`src/rtl/board_pkg.sv`:
```
// board_pkg: shared board geometry, cell codes and reader FSM states
// for the board display path.
package board_pkg;
    localparam int NUM_ROWS = 20;
    localparam int NUM_COLS = 10;
    localparam int CELL_W   = 3;

    typedef enum logic [CELL_W-1:0] {
        CELL_EMPTY  = 3'd0,
        CELL_LINE   = 3'd1,
        CELL_SQUARE = 3'd2
    } cell_code_e;

    typedef enum logic [1:0] {IDLE, REQ, EMIT, DONE} state_e;
endpackage

```
`src/rtl/board_row_reader.sv`:
```
// board_row_reader: scans every board row once per frame and streams the
// unpacked cell codes to the renderer over a valid/ready interface.
module board_row_reader #(
    parameter int NUM_ROWS = board_pkg::NUM_ROWS,
    parameter int NUM_COLS = board_pkg::NUM_COLS,
    parameter int CELL_W   = board_pkg::CELL_W,
    parameter int RD_LAT   = 1
) (
    input  logic              clk,
    input  logic              rst,
    input  logic              frame_start,
    output logic [4:0]        row_index,
    input  logic [31:0]       row_data,
    input  logic [31:0]       line_status,
    output logic              cell_valid,
    input  logic              cell_ready,
    output logic [3:0]        cell_x,
    output logic [4:0]        cell_y,
    output logic [CELL_W-1:0] cell_code,
    output logic              row_full,
    output logic              busy,
    output logic              frame_done
);
    import board_pkg::*;

    localparam logic [7:0] LAT      = 8'(RD_LAT);
    localparam logic [3:0] LAST_COL = 4'(NUM_COLS - 1);
    localparam logic [4:0] LAST_ROW = 5'(NUM_ROWS - 1);

    state_e      r_state;
    logic [4:0]  r_row;
    logic [7:0]  r_cnt;
    logic [31:0] r_word;
    logic [3:0]  w_next_x;

    assign w_next_x  = cell_x + 4'd1;
    assign row_index = r_row;
    assign cell_y    = r_row;

    always_ff @(posedge clk or posedge rst) begin
        if (rst) begin
            r_state    <= IDLE;
            r_row      <= '0;
            r_cnt      <= '0;
            r_word     <= '0;
            cell_valid <= 1'b0;
            cell_x     <= '0;
            cell_code  <= '0;
            row_full   <= 1'b0;
            busy       <= 1'b0;
            frame_done <= 1'b0;
        end else begin
            frame_done <= 1'b0;
            case (r_state)
                IDLE: if (frame_start) begin
                    r_state <= REQ;
                    r_row   <= '0;
                    r_cnt   <= '0;
                    busy    <= 1'b1;
                end
                REQ: begin
                    r_cnt <= r_cnt + 8'd1;
                    // row_index has been stable RD_LAT cycles: the memory word is now valid
                    if (r_cnt == LAT) begin
                        r_word     <= row_data;
                        row_full   <= line_status[r_row];
                        cell_x     <= '0;
                        cell_code  <= row_data[CELL_W-1:0];
                        cell_valid <= 1'b1;
                        r_state    <= EMIT;
                    end
                end
                EMIT: if (cell_ready) begin
                    if (cell_x != LAST_COL) begin
                        cell_x    <= w_next_x;
                        cell_code <= r_word[w_next_x*CELL_W +: CELL_W];
                    end else if (r_row != LAST_ROW) begin
                        cell_valid <= 1'b0;
                        r_row      <= r_row + 5'd1;
                        r_cnt      <= '0;
                        r_state    <= REQ;
                    end else begin
                        cell_valid <= 1'b0;
                        frame_done <= 1'b1;
                        busy       <= 1'b0;
                        r_state    <= DONE;
                    end
                end
                DONE: r_state <= IDLE;
                default: r_state <= IDLE;
            endcase
        end
    end
endmodule

```
`config.mk`:
```
export PLATFORM = ihp-sg13g2
export DESIGN_NAME = board_row_reader
export DESIGN_NICKNAME = d
export VERILOG_FILES = /design/src/rtl/board_pkg.sv /design/src/rtl/board_row_reader.sv
export SDC_FILE = /design/constraint.sdc
export NUM_CORES = 1
export LEC_CHECK = 0
export BUFFER_PORTS_ARGS = -buffer_cell sg13g2_buf_2
export CAP_MARGIN = 20
export CELL_PAD_IN_SITES_DETAIL_PLACEMENT = 1
export CELL_PAD_IN_SITES_GLOBAL_PLACEMENT = 2
export CORE_AREA = 20 20 149 152
export DETAILED_ROUTE_END_ITERATION = 10
export DIE_AREA = 0 0 169 172
export PLACE_DENSITY = 0.9
export SYNTH_ARGS = -nofsm -noshare
export SYNTH_HDL_FRONTEND = slang
export SYNTH_SLANG_ARGS = --single-unit
```
`constraint.sdc`:
```
create_clock -name clk -period 1.85 [get_ports clk]
set_input_delay 0.2775 -clock clk [delete_from_list [all_inputs] [get_ports clk]]
set_output_delay 0.2775 -clock clk [all_outputs]
set_load 0.005 [all_outputs]
```
# == Word-level counts from Yosys, hierarchy flattened ==
# Cells that the tools add are included.
# totals
inputBits,68
regBits,58
n_memories,0
mem_bits_rw,0
output_inout_bits,21
word_cells,79
latchBits,0
romBits,0
# op_classes
n_eq_ne,13
mux,39
bitwise_logic,0
n_addsub,3
n_shift,1
n_reduce_logical,11
order_cmp,1
n_mul,1
div,0
# ops
op,n
two-way mux 8 bit,4
variable part select 32 x 7 -> 3 bit,1
case mux 8 bit (3 select lines),1
two-way mux 5 bit,4
AND reduction 5 bit,3
"!= test 2 bit, second input constant",7
two-way mux 1 bit,12
two-way mux 4 bit,3
AND reduction 4 bit,3
two-way mux 2 bit,5
case mux 5 bit (2 select lines),1
two-way mux 3 bit,3
"adder 8 x 1 -> 8 bit, second input constant",1
"equality test 8 x 1 -> 1 bit, second input constant",1
case mux 2 bit (4 select lines),1
case mux 4 bit (2 select lines),1
"< comparator 5 x 6 -> 1 bit, second input constant",1
"multiplier 4 x 2 -> 6 bit, second input constant",1
case mux 3 bit (2 select lines),1
"adder 5 x 1 -> 5 bit, second input constant",1
binary-select mux 1 bit (select 5 bit),1
"!= test 5 bit, second input constant",1
"adder 4 x 1 -> 4 bit, second input constant",1
"equality test 2 bit, second input constant",2
7 further kinds,9

# == Depth between registers and ports, before layout ==
# Gate-level depths: netlist (run 1).
# logic_depth
word_depth,6
mapped_depth,8
depth_no_buf,5

# == Worst setup path before layout (run 1) ==
# OpenSTA, ideal clock, no wires.
# synth_path
kind,flip-flop to flip-flop
startpoint,register cell_x[3]
endpoint,register r_cnt[1]
setup_time_ps,119
path_slack_ps,622
stages_incl_launch_ff,7
period_less_slack_ps,1228
n_path_buf,1
arrival_ps,1109
t_required_ps,1731
path_cell_list,dfrbpq_1 > buf_8 > nor2b_2 > nand4_1 > nor3_2 > o21ai_1 > a21o_1
# synth_between
elab_chain_len,3
# synth_rtl
item,line,rtl
start: declaration,board_row_reader.sv:17,"output logic [3:0] cell_x,"
start signal: assignment,board_row_reader.sv:75,cell_x <= w_next_x;
!= test 4 bit,board_row_reader.sv:74,if (cell_x != LAST_COL) begin
!= test 2 bit (no source line),--,
AND reduction 5 bit (no source line),--,
end signal: assignment,board_row_reader.sv:62,r_cnt <= r_cnt + 8'd1;
end: declaration,board_row_reader.sv:32,logic [7:0] r_cnt;
# No other way between the ends.
# A chain may end at the register's enable or synchronous reset.

# == Worst setup path after layout (run 1) ==
# layout_path
startpoint,register r_cnt[3]
endpoint,register r_word[29]
# layout_between
elab_chain_len,2
# layout_rtl
item,line,rtl
equality test 8 x 1 -> 1 bit,board_row_reader.sv:64,if (r_cnt == LAT) begin
AND reduction 2 bit (no source line),--,
end signal: assignment,board_row_reader.sv:65,r_word <= row_data;
end: declaration,board_row_reader.sv:33,logic [31:0] r_word;
# No other way between the ends.

==> summary by stage, run 1 <==
Status
The flow ran to the end, but the final reports show violations. The checks that failed: max-fanout violations.

Run
Max-cap violations in this run came to 0.

Routing
The count of unresolved DRC violations after routing is 0. The number of nets still failing antenna checks after routing is 0. The total wire length after detailed routing is 13600 µm. Detailed routing placed a total of 182 µm of wire on Metal4.

The routed layout has 2687 vias. In the final routing, the length of wire on Metal2 measures 8240 µm. The detailed-route vias per instance is 6.31. The topmost layer with routed signal wires is Metal4.

Before antenna repair, the detailed router went through 4 iterations. The first routing iteration left 134 violations. Summed over all nets, wire length on Metal3 after detailed routing comes to 5160 µm. Dividing the detail-routed wire length by the instance count gives 31.9 µm.

Hold path
The worst hold path was traced through 2 stages. For hold timing, the worst endpoint is r_word[25]. The worst hold path begins at row_data[25]. The worst hold path class is in -> reg.

Clock tree
Post-CTS timing repair inserted 0 buffers for setup. The clock-pin transition on the worst setup and hold timing paths is 0.03 ns. Hold repair after CTS inserted 0 buffers. TritonCTS built the clock tree. The clock insertion delay at the later pin of the skew report is 0.33 ns. Clock tree synthesis found a total of 58 sinks. Gates resized during post-CTS repair numbered 0. The CTS buffer count is 17.

The library cell used as clock root buffer is sg13g2_buf_4. In this run the number of H-tree levels came out at 4. The maximum count of clock buffers along a single path is 2.

Placement
The final weighted congestion in routability-driven placement is 0.491. After legalization and detailed placement, the total HPWL measured 10800 µm. The count of input and output buffers is 88. The placed instances occupy a cell area of 6640 µm².

Counting tap cells, the placed design contains a total of 403 instances.

Yosys
The largest total area in the synthesized netlist belongs to sg13g2_dfrbpq_1. By area the synthesized netlist is led by sg13g2_dfrbpq_1, sg13g2_mux2_1, sg13g2_mux4_1, sg13g2_o21ai_1, sg13g2_nand3_1. The share of synthesized area occupied by flip-flops and latches is 48.3%. After technology mapping, the gate count stands at 307. The cell area that synthesis handed to floorplanning was 5890 µm².

The number of nets handed over by synthesis was 375. The area fraction of the dominant cell type after synthesis is 48.3%. The number of synthesized register bits is 58. The distinct cell type count of the synthesized netlist is 33. The average instance area after synthesis is 19.2 µm². For this run, the number of Yosys warnings is 1.

Global routing
The pin count of the biggest net entering global routing is 17. The initial antenna violation count is 0. The combined global-route utilization of all metal layers is 6.55%. The number of global-route vias before repair is 2936.

The aggregate global routing overflow is 0. The first global-routing pass estimated 20900 µm of wire.

Worst setup path
For the worst setup path, the data arrival time is 1.69 ns. The worst setup path is captured at a flop. For the worst setup path, the data required time is 2.06 ns.

Across all register-to-register paths, the minimum setup slack is 0.37 ns. The launch instance of the worst register-to-register path is r_cnt[3]. Along the worst path, the maximum fanout reaches 8. The type of the setup path with the least slack is reg -> reg. The endpoint of the worst register-to-register path is r_word[29]. The worst setup path is launched from a flop.

The depth of the worst register-to-register path is 5.

Timing
The number of pins exceeding their max-slew limit in the final report is 0. Setup violations remaining at the end of the flow were counted as 0. Setup repair after global routing left no endpoint under its margin. The number of max-fanout violations in the final report is 1. The slew at the pin closest to its max-slew limit is 0.404 ns. Measured against its own limit, the worst slew margin works out to 83.9%.

The number of hold violations in the final report came to 0. Clock skew on the completed layout was measured at 0.00339 ns. The maximum operating frequency is 676 MHz.

Adding up every negative setup slack in the final design gives 0 ns. The fraction of the cycle the final worst path needs is 80.0%. The minimum clock period after layout is 1.48 ns.

Floorplanning
The cell row count is 34. The die is 172 µm tall. Once the floorplan was initialized, standard cells occupied 35.6% of the core.

Pin placement for this block handled 89 I/O pins. From left edge to right edge, the die measures 169 µm. The die covers 29100 µm². The region available for standard cell placement spans 16500 µm². The count of inserted tapcells is 0.

Power
Summed over all cells, the static leakage comes to 597 nW. The largest vdd supply drop is 8.75 mV. Power spread over the standard cell area amounts to 689 nW/µm². The total chip power is 4.86 mW.

Cells and area
Summing all non-filler instances in the final layout gives an area of 7060 µm². The antenna diode count is 0. The end-of-flow core utilization is 42.7%. The area growth from synthesis to layout is 19.9%. The fraction of layout cells with a size suffix above 1 is 27.0%. The number of nets in the finished design is 490.

Leaving out fill and tap cells, the most frequent cells in the layout are sg13g2_buf_2, sg13g2_dfrbpq_1, sg13g2_mux2_1. Once layout is complete, the cells apart from fillers number 426. The commonest non-fill, non-tap cell in the layout is sg13g2_buf_2.
[cell usage after synthesis]
master           instances
sg13g2_a21oi_1           3
sg13g2_a221oi_1          8
sg13g2_nand3b_1          1
sg13g2_buf_8             5
sg13g2_mux4_1            8
sg13g2_and3_1            2
sg13g2_nand2b_1          8
sg13g2_xor2_1            1
sg13g2_nand2_1          24
sg13g2_nand3_1          22
sg13g2_inv_2             1
sg13g2_nor3_2            1
sg13g2_buf_2             4
sg13g2_or2_1             3
sg13g2_buf_1            12
sg13g2_mux2_2            1
sg13g2_and2_1            6
sg13g2_a22oi_1           6
sg13g2_o21ai_1          28
sg13g2_nor2b_2           2
sg13g2_buf_4             3
sg13g2_nor2_1            7
sg13g2_and4_2            2
sg13g2_nor2b_1           4
sg13g2_a21o_1           11
sg13g2_nand4_1           8
sg13g2_a21oi_2           1
sg13g2_nor3_1            5
sg13g2_inv_1            12
sg13g2_nor4_1            4
sg13g2_and4_1            2
sg13g2_dfrbpq_1         58
sg13g2_mux2_1           44
[flip-flops by register name, summed over array words and instances, names as in the netlist]
register,flops
cell_valid,1
busy,1
frame_done,1
row_full,1
cell_x,4
r_state,2
cell_y,5
r_word,32
cell_code,3
r_cnt,8
[area by class of cell]
| cell class | count | area, µm² |
|---|---|---|
| Sequential cell | 58 | 2840 |
| Clock inverter | 6 | 32.7 |
| Timing Repair Buffer | 120 | 1030 |
| Multi-Input combinational cell | 212 | 2690 |
| Fill cell | 1130 | 9470 |
| Inverter | 13 | 72.6 |
| Clock buffer | 17 | 392 |
[kinds of logic (layout without fill, tap and decap cells)]
| logic type | Yosys count | after routing | synth area share, % |
|---|---|---|---|
| compound gates | 57 | 57 | 10.5 |
| xor+xnor | 1 | 1 | 0.247 |
| buf+inv | 37 | 156 | 6.07 |
| flops | 58 | 58 | 48.3 |
| mux | 53 | 53 | 19.1 |
| simple gates | 101 | 101 | 15.8 |
[worst max path at each step]
stage / start / endpoint / slack [ns] / cells after the start
3_3_place_gp: r_cnt[3] / r_word[25] / 0.42 / 5
5_1_grt: r_cnt[3] / r_word[29] / 0.20 / 5
6_report: r_cnt[3] / r_word[29] / 0.37 / 5
2_1_floorplan: rst / busy / 0.35 / 1
3_5_place_dp: r_cnt[3] / r_word[19] / 0.34 / 5
4_1_cts: r_cnt[3] / r_word[19] / 0.32 / 5
[worst max-delay path, stage by stage (launching register included)]
cell and delay [ns]:
sg13g2_dfrbpq_1 0.22, sg13g2_nor4_1 0.22, sg13g2_nand4_1 0.31, sg13g2_buf_1 0.23, sg13g2_buf_1 0.21, sg13g2_mux2_1 0.17
[metrics by stage]
step	worst slack (ns)	hold WS [ns]
after global routing	0.195	0.115
after floorplan	0.348	0.270
after CTS	0.320	0.132
after detailed placement	0.342	0.282
final	0.371	0.144
after global placement	0.423	0.278
[per-layer routing]
layer	global-route usage, %	up-vias
Metal2	18.7	1247
Metal5	0	-
Metal1	-	1408
Metal3	8.88	32
Metal4	0	0
[power breakdown]
part	switching [mW]	total [mW]	internal, mW
Combinational	0.577	1.28	0.700
Sequential	0.216	2.57	2.35
Clock	0.359	1.02	0.659
(Power assumes the default switching activity.)
==> inputs of run 2 (changes only) <==
CORE_AREA = 20 20 155 158   (was 20 20 149 152)
DIE_AREA = 0 0 175 178   (was 0 0 169 172)
PLACE_DENSITY = 0.87   (was 0.9)
clock period = 1.3 ns   (was 1.85 ns; I/O delays follow)
==> run 2 against run 1 <==
The flow finishes with violations (max-fanout violations, negative setup slack). Via count is 1.4% higher. Clock skew increased by 0.0042 ns. Global-route usage shrank 0.45 points. Non-clock buffer count rose by 18.
==> summary by stage, run 2 (synthesis gave the netlist of run 1 again) <==
Status
The flow ran to the end, but the final reports show violations. The checks that failed: max-fanout violations, negative setup slack.

Power
The total chip power is 7.08 mW (+46%). The largest vdd supply drop is 8.09 mV (-7.5%). The power density normalized to cell area came to 967 nW/µm² (+40%). The standby leakage power is 659 nW (+10%).

Worst setup path
The number of buffers and inverters on the critical path is 1 (-1). The register-to-register setup slack is -0.02 ns (-0.39 ns). The depth of the worst register-to-register path came to 5 (unchanged).

The setup path with the least slack is of type reg -> reg. On the critical path, the stage with the largest delay is an instance of sg13g2_nor4_1. On the critical path the largest part of the delay comes from simple AND/OR/NAND/NOR gates. The worst stage delay on the critical path is 0.36 ns (+0.05 ns). The critical-path maximum fanout is 7 (-1). The critical path required time was 1.51 ns (-0.55 ns).

The startpoint kind of the worst setup timing path is a flop. The critical path goes through buf_1 > nor4_1 > or2_1 > o21ai_1 > a21o_1. STA classifies the critical path endpoint as a flop. The arrival time of data at the critical path endpoint is 1.54 ns (-0.15 ns). The path length in cells of the critical path is 5 (unchanged).

Clock tree
The clock-pin transition on the worst setup and hold timing paths came to 0.03 ns (about the same). The number of buffers added to fix hold violations after cts is 0 (unchanged). The clock sink count is 58 (unchanged). The clock insertion delay at the later pin of the skew report is 0.33 ns (about the same). The number of H-tree levels is 4 (unchanged). The library cell used as clock root buffer is sg13g2_buf_4. The CTS buffer count is 17 (unchanged). The CTS tree is done. The maximum count of clock buffers along a single path is 2 (unchanged).

Routing
The count of routing violations after the opening detailed-route iteration is 131 (-2.2%). The detailed-route vias per instance came to 6.14 (-2.7%). The wire length the detailed router placed on Metal2 is 8160 µm (-0.98%).

The Metal4 routed wirelength was 183 µm (+0.55%). The number of nets still failing antenna checks after routing is 0 (unchanged). The detailed-route via count is 2724 (+1.4%). The mean routed wirelength per cell is 31.3 µm (-1.9%). The total wire length after detailed routing is 13900 µm (+2.3%). The count of unresolved DRC violations after routing is 0 (unchanged). The first-pass iteration count of the detailed router is 4 (unchanged).

The routed length on Metal3 is 5550 µm (+7.5%).

Hold path
The path class of the tightest hold or removal check is in -> reg. The number of cells on the worst hold path was 2 (unchanged).

Placement
The count of input and output buffers is 88 (unchanged). The half-perimeter wire length after placement is 11200 µm (+3.6%). The final weighted congestion in routability-driven placement is 0.516 (+5.0%).

Timing
The final setup violation count is 1 (+1). The number of pins exceeding their max-slew limit in the final report is 0 (unchanged). The fraction of the cycle the final worst path needs is 102% (+22 points). The number of max-fanout violations in the final report was 1 (unchanged).

The setup clock skew after layout came to 0.00758 ns (+0.00419 ns). The maximum operating frequency was 756 MHz (+12%). The final hold slack is 0.0563 ns (-0.0880 ns).

The slew at the pin closest to its max-slew limit came to 0.370 ns (-0.0341 ns). The minimum clock period after layout is 1.32 ns (-0.157 ns). The final setup slack of the worst path is -0.0220 ns (-0.393 ns). The number of hold violations in the final report is 0 (unchanged). The worst slew slack as a fraction of its limit came to 85.2% (+1.4 points).

Floorplanning
The cell row count was 35 (+2.9%). The die span in y is 178 µm (+3.5%). The core footprint is 17800 µm² (+7.6%).

The area of the die is 31200 µm² (+7.2%). The count of inserted tapcells is 0 (unchanged). The initial standard-cell utilization of the core came to 33.1% (-2.5 points). The horizontal extent of the die is 175 µm (+3.6%). The number of top-level design ports came to 89 (unchanged).

Global routing
The number of global-route vias before repair is 2951 (+0.51%). The combined global-route utilization of all metal layers is 6.10% (-0.45 points). The aggregate global routing overflow is 0 (unchanged). The wire length of the first global-routing pass was 21200 µm (+1.6%).

The pin count of the biggest net entering global routing was 17 (unchanged). The initial antenna violation count is 0 (unchanged).

Cells and area
The antenna diode count came to 0 (unchanged). The commonest non-fill, non-tap cell in the layout is sg13g2_buf_2. The fraction of layout cells with a size suffix above 1 came to 29.5% (+2.5 points). The flip-flop count of the largest register, all copies and words added is 32 (unchanged). The area growth from synthesis to layout is 24.4%. The library cells used most frequently in the layout, excluding fill and tap cells, are sg13g2_buf_2, sg13g2_dfrbpq_1, sg13g2_mux2_1. Counting flops per register, the top entry is r_word.

The number of nets in the finished design is 508 (+3.7%).

Run
The max-cap check violation count is 0 (unchanged).
run 2: final cells by class:
class / instances / area, µm²
flip-flops and latches: 58 / 2840
multi-input cells: 212 / 2690
inverters: 13 / 74.4
clock buffers: 17 / 392
fillers: 1231 / 10500
repair buffers: 138 / 1290
clock inverters: 6 / 32.7
run 2: metal layers:
metal,up-vias,share of wire [%],GRT usage [%]
Metal1,1448,-,-
Metal2,1248,59,16.5
Metal3,28,40,8.89
Metal4,0,1.3,0
Metal5,-,0,0
run 2: where the power goes:
part	internal [mW]	total [mW]	switching (mW)
clock network	0.938	1.46	0.523
logic	1.11	1.98	0.874
registers	3.35	3.63	0.283
total	5.40	7.08	1.68
run 2: worst paths after layout:
kind | from | endpoint
max | cell_x[2] | cell_x[2]
min | row_data[28] | r_word[28]
max reg2reg | cell_x[2] | cell_x[2]
min reg2reg | cell_code[0] | cell_code[0]
max in group asynchronous | rst | r_word[1]
min in group asynchronous | rst | r_word[4]
run 2: what timing repair did:
item,CTS,global route
resized for setup,0,1
setup endpoints to repair,0,18
setup buffers,0,2
run 2: per-stage QoR:
step	setup TNS [ns]	setup slack (ns)	cells	area, µm²	util [%]
finish	-0.0220	-0.0220	444	7320	41.2
CTS	0	0.00530	442	7290	41.0
global route	-0.216	-0.0644	444	7320	41.2
floorplan	0	0.0721	307	5890	-
detailed placement	0	0.0245	419	6870	38.6
global placement	-0.00212	-0.00212	419	6870	38.6
run 2: worst reg2reg max path, stage delays in order, from the launching register on:
cell	delay, ns
sg13g2_dfrbpq_1	0.18
sg13g2_buf_1	0.15
sg13g2_nor4_1	0.36
sg13g2_or2_1	0.27
sg13g2_o21ai_1	0.10
sg13g2_a21o_1	0.13
==> inputs of run 3 (changes only) <==
ABC_AREA = 1   (was not set)
CORE_AREA = 20 20 159 162   (was 20 20 155 158)
DIE_AREA = 0 0 179 182   (was 0 0 175 178)
==> run 3 against run 2 <==
The run ends with max-fanout violations unresolved. Combinational power grew 15%. Maximum frequency grew 12%. Power grew 21%. Largest cell class unchanged.
==> summary by stage, run 3 <==
Global routing
The combined global-route utilization of all metal layers was 5.99% (-0.12 points). The wire length of the first global-routing pass came to 22000 µm (+3.7%). The number of global-route vias before repair is 3248 (+10%). The initial antenna violation count is 0 (unchanged).

The aggregate global routing overflow was 0 (unchanged). The pin count of the biggest net entering global routing is 17 (unchanged).

Cells and area
The fraction of layout cells with a size suffix above 1 is 27.4% (-2.1 points). The total of fill cells in the finished design was 1367 (+11%). The area of the multi-input gates is 2590 µm² (-3.8%).

The register with the most flip-flops in the final layout is r_word. The end-of-flow core utilization came to 40.5% (-0.70 points). The commonest non-fill, non-tap cell in the layout is sg13g2_buf_2.

The number of nets in the finished design is 586 (+15%). The antenna diode count came to 0 (unchanged). The number of standard cells in the layout, taps in and fillers out is 522 (+18%).

The area growth from synthesis to layout is 31.0%. Leaving out fill and tap cells, the most frequent cells in the layout are sg13g2_buf_2, sg13g2_nand2_1, sg13g2_dfrbpq_1. The design area is 7640 µm² (+4.4%). The flip-flop count of the largest register, all copies and words added is 32 (unchanged).

The sequential standard cell area is 2850 µm² (+0.19%).

Routing
The number of nets still failing antenna checks after routing is 0 (unchanged). The first-pass iteration count of the detailed router is 5 (+1). The detailed-route vias per instance is 5.61 (-8.5%). The total wire length after detailed routing is 14200 µm (+1.9%).

The count of unresolved DRC violations after routing is 0 (unchanged). The count of routing violations after the opening detailed-route iteration is 103 (-21%). The detailed-route via count is 2929 (+7.5%).

The mean routed wirelength per cell came to 27.1 µm (-13%).

Yosys
Ranked by total cell area, the synthesized netlist is headed by sg13g2_dfrbpq_1, sg13g2_nand2_1, sg13g2_mux2_1, sg13g2_nand3_1, sg13g2_o21ai_1. The summed instance area of the synthesized netlist is 5830 µm² (-0.96%). The number of warnings issued by yosys is 1 (unchanged). The area fraction of the dominant cell type after synthesis was 48.7% (+0.47 points).

The number of instances in the synthesized netlist is 384 (+25%). Sorting the synthesized cells by how often they occur yields sg13g2_nand2_1, sg13g2_dfrbpq_1, sg13g2_inv_1. Yosys instantiated no cell more often than sg13g2_nand2_1. The share of synthesized area occupied by flip-flops and latches is 48.7% (+0.47 points).

The post-synth net total was 452 (+21%). The distinct cell type count of the synthesized netlist is 28 (-15%). The average instance area after synthesis is 15.2 µm² (-21%). The number of synthesized register bits is 58 (unchanged).

sg13g2_dfrbpq_1 takes more of the synthesized area than any other cell. The most instantiated flip-flop cell in the synthesis netlist is sg13g2_dfrbpq_1.

Power
The power density normalized to cell area was 1120 nW/µm² (+16%). The part of the power in registers is 43.7% (-7.6 points). The switching share of power is 25.3% (+1.5 points). The standby leakage power was 699 nW (+6.0%).

The net switching power of the design is 2.17 mW (+29%). The total chip power came to 8.58 mW (+21%). The power share of the combinational group came to 26.5% (-1.5 points). The largest vdd supply drop is 10.0 mV (+24%).

The clock network power share is 29.7% (+9.0 points). The internal power contribution is 6.41 mW (+19%).

Floorplanning
The count of inserted tapcells was 0 (unchanged). The horizontal extent of the die is 179 µm (+2.3%). The area of the die was 32600 µm² (+4.6%). The core footprint is 18900 µm² (+6.2%). The die span in y is 182 µm (+2.2%).

The cell row count is 36 (+2.9%). The number of top-level design ports is 89 (unchanged). The initial standard-cell utilization of the core is 30.9% (-2.2 points).

Worst setup path
The critical-path maximum fanout is 8 (+1). STA classifies the critical path startpoint as a flop. The depth of the worst register-to-register path came to 10 (+5). The type of the setup path with the least slack is reg -> reg. The arrival time of data at the critical path endpoint is 1.35 ns (-0.19 ns).

The largest individual stage delay along the critical path comes from the cell sg13g2_dfrbpq_2. The number of buffers and inverters on the critical path is 3 (+2). The worst stage delay on the critical path is 0.22 ns (-0.14 ns). The path length in cells of the critical path came to 10 (+5).

The register-to-register setup slack came to 0.12 ns (+0.15 ns). The signal on the critical path passes through inv_2 > nor2_2 > inv_2 > a21oi_2 > nand2b_1 > nand3_1 > buf_2 > nor2_1 > nand2_1 > nand2_1. The worst setup path is captured at a flop. The critical path's top delay family is simple AND/OR/NAND/NOR gates.

The critical path required time is 1.47 ns (-0.04 ns).

Clock tree
The number of H-tree levels is 4 (unchanged). The CTS tree is done. The number of buffers added to fix hold violations after cts was 0 (unchanged). The clock insertion delay at the later pin of the skew report is 0.29 ns (-0.04 ns). The maximum count of clock buffers along a single path came to 2 (unchanged). The CTS buffer count was 17 (unchanged). The clock sink count is 58 (unchanged). CTS placed an instance of sg13g2_buf_8 at the clock tree root. The clock-pin transition on the worst setup and hold timing paths is 0.03 ns (about the same).

Timing
The number of max-fanout violations in the final report came to 1 (unchanged). The number of hold violations in the final report is 0 (unchanged). The number of pins exceeding their max-slew limit in the final report is 0 (unchanged).

The slew at the pin closest to its max-slew limit is 0.261 ns (-0.109 ns). The final hold slack is 0.0808 ns (+0.0246 ns). The maximum operating frequency came to 850 MHz (+12%).

The fraction of the cycle the final worst path needs came to 90.5% (-11 points). The setup clock skew after layout is 0.00530 ns (-0.00228 ns). The minimum clock period after layout is 1.18 ns (-0.146 ns). The worst slew slack as a fraction of its limit is 89.6% (+4.4 points).

The final setup violation count is 0 (-1).

Placement
The total placed cells including tap cells is 493 (+18%). The cell area reported after detailed placement is 6780 µm² (-1.3%). The half-perimeter wire length after placement is 11300 µm (+1.3%).

The count of input and output buffers came to 88 (unchanged). The final weighted congestion in routability-driven placement is 0.510 (-1.2%).

Status
The flow ran to the end, but the final reports show violations. The final reports fail on max-fanout violations.

Hold path
The min-delay analysis places its worst path in the category in -> reg. The number of cells on the worst hold path is 3 (+1).

Run
The max-cap check violation count is 0 (unchanged).
==> run 3: path summary, 6_finish.rpt <==
| kind | to | startpoint |
|---|---|---|
| min in group asynchronous | r_word[4] | rst |
| min | r_word[8] | row_data[8] |
| max | cell_code[1] | r_state[1] |
| max reg2reg | cell_code[1] | r_state[1] |
| max in group asynchronous | r_word[2] | rst |
| min reg2reg | busy | busy |
==> run 3: layer usage <==
layer	up-vias	track usage, %	wire length [µm]
Metal1	1576	-	-
Metal2	1314	15.8	8120
Metal3	37	8.88	5820
Metal4	2	0	209
Metal5	-	0	0
==> run 3: through the flow <==
stage          setup slack, ns  setup TNS, ns
3_5_place_dp            0.0316              0
4_1_cts                 0.0302              0
6_report                 0.124              0
5_1_grt                -0.0176        -0.0335
3_3_place_gp            0.0615              0
2_1_floorplan            0.233              0
==> run 3: cell type report <==
type | instances | area share [%]
sequential | 58 | 37.3
timing repair buffer | 130 | 15.6
clock inverter | 6 | 0.428
inverter | 40 | 3.04
multi-input combinational | 271 | 33.8
clock buffer | 17 | 9.81
==> run 3: power by group through the flow <==
stage	registers [mW]	logic (mW)	clock network (mW)
finish	3.75	2.28	2.55
global route	3.82	2.54	2.65
CTS	3.75	2.23	2.58
detailed placement	3.76	2.21	0
global placement	3.74	2.13	0
floorplan	3.67	1.53	0
==> run 3: repair_timing <==
action,CTS,global route
resized for setup,0,7
endpoints found under the hold margin,0,0
endpoints found under the setup margin,0,32
setup buffers,0,6
==> run 3: logic make-up (layout without fill, tap and decap cells) <==
group	Yosys count	count (layout)	share of synthesized area [%]
AOI/OAI and AO/OA	54	54	8.83
xor gates and xnor gates	2	2	0.498
buffers and inverters	55	193	6.97
DFF	58	58	48.7
muxes	28	28	8.71
and+or+nand+nor	187	187	26.2
==> run 3: worst register-to-register path: cells and delay by family (launching register included) <==
kind	cells	stage delay (ns)
flops	1	0.22
compound gates	1	0.13
simple gates	6	0.46
buf+inv	3	0.26
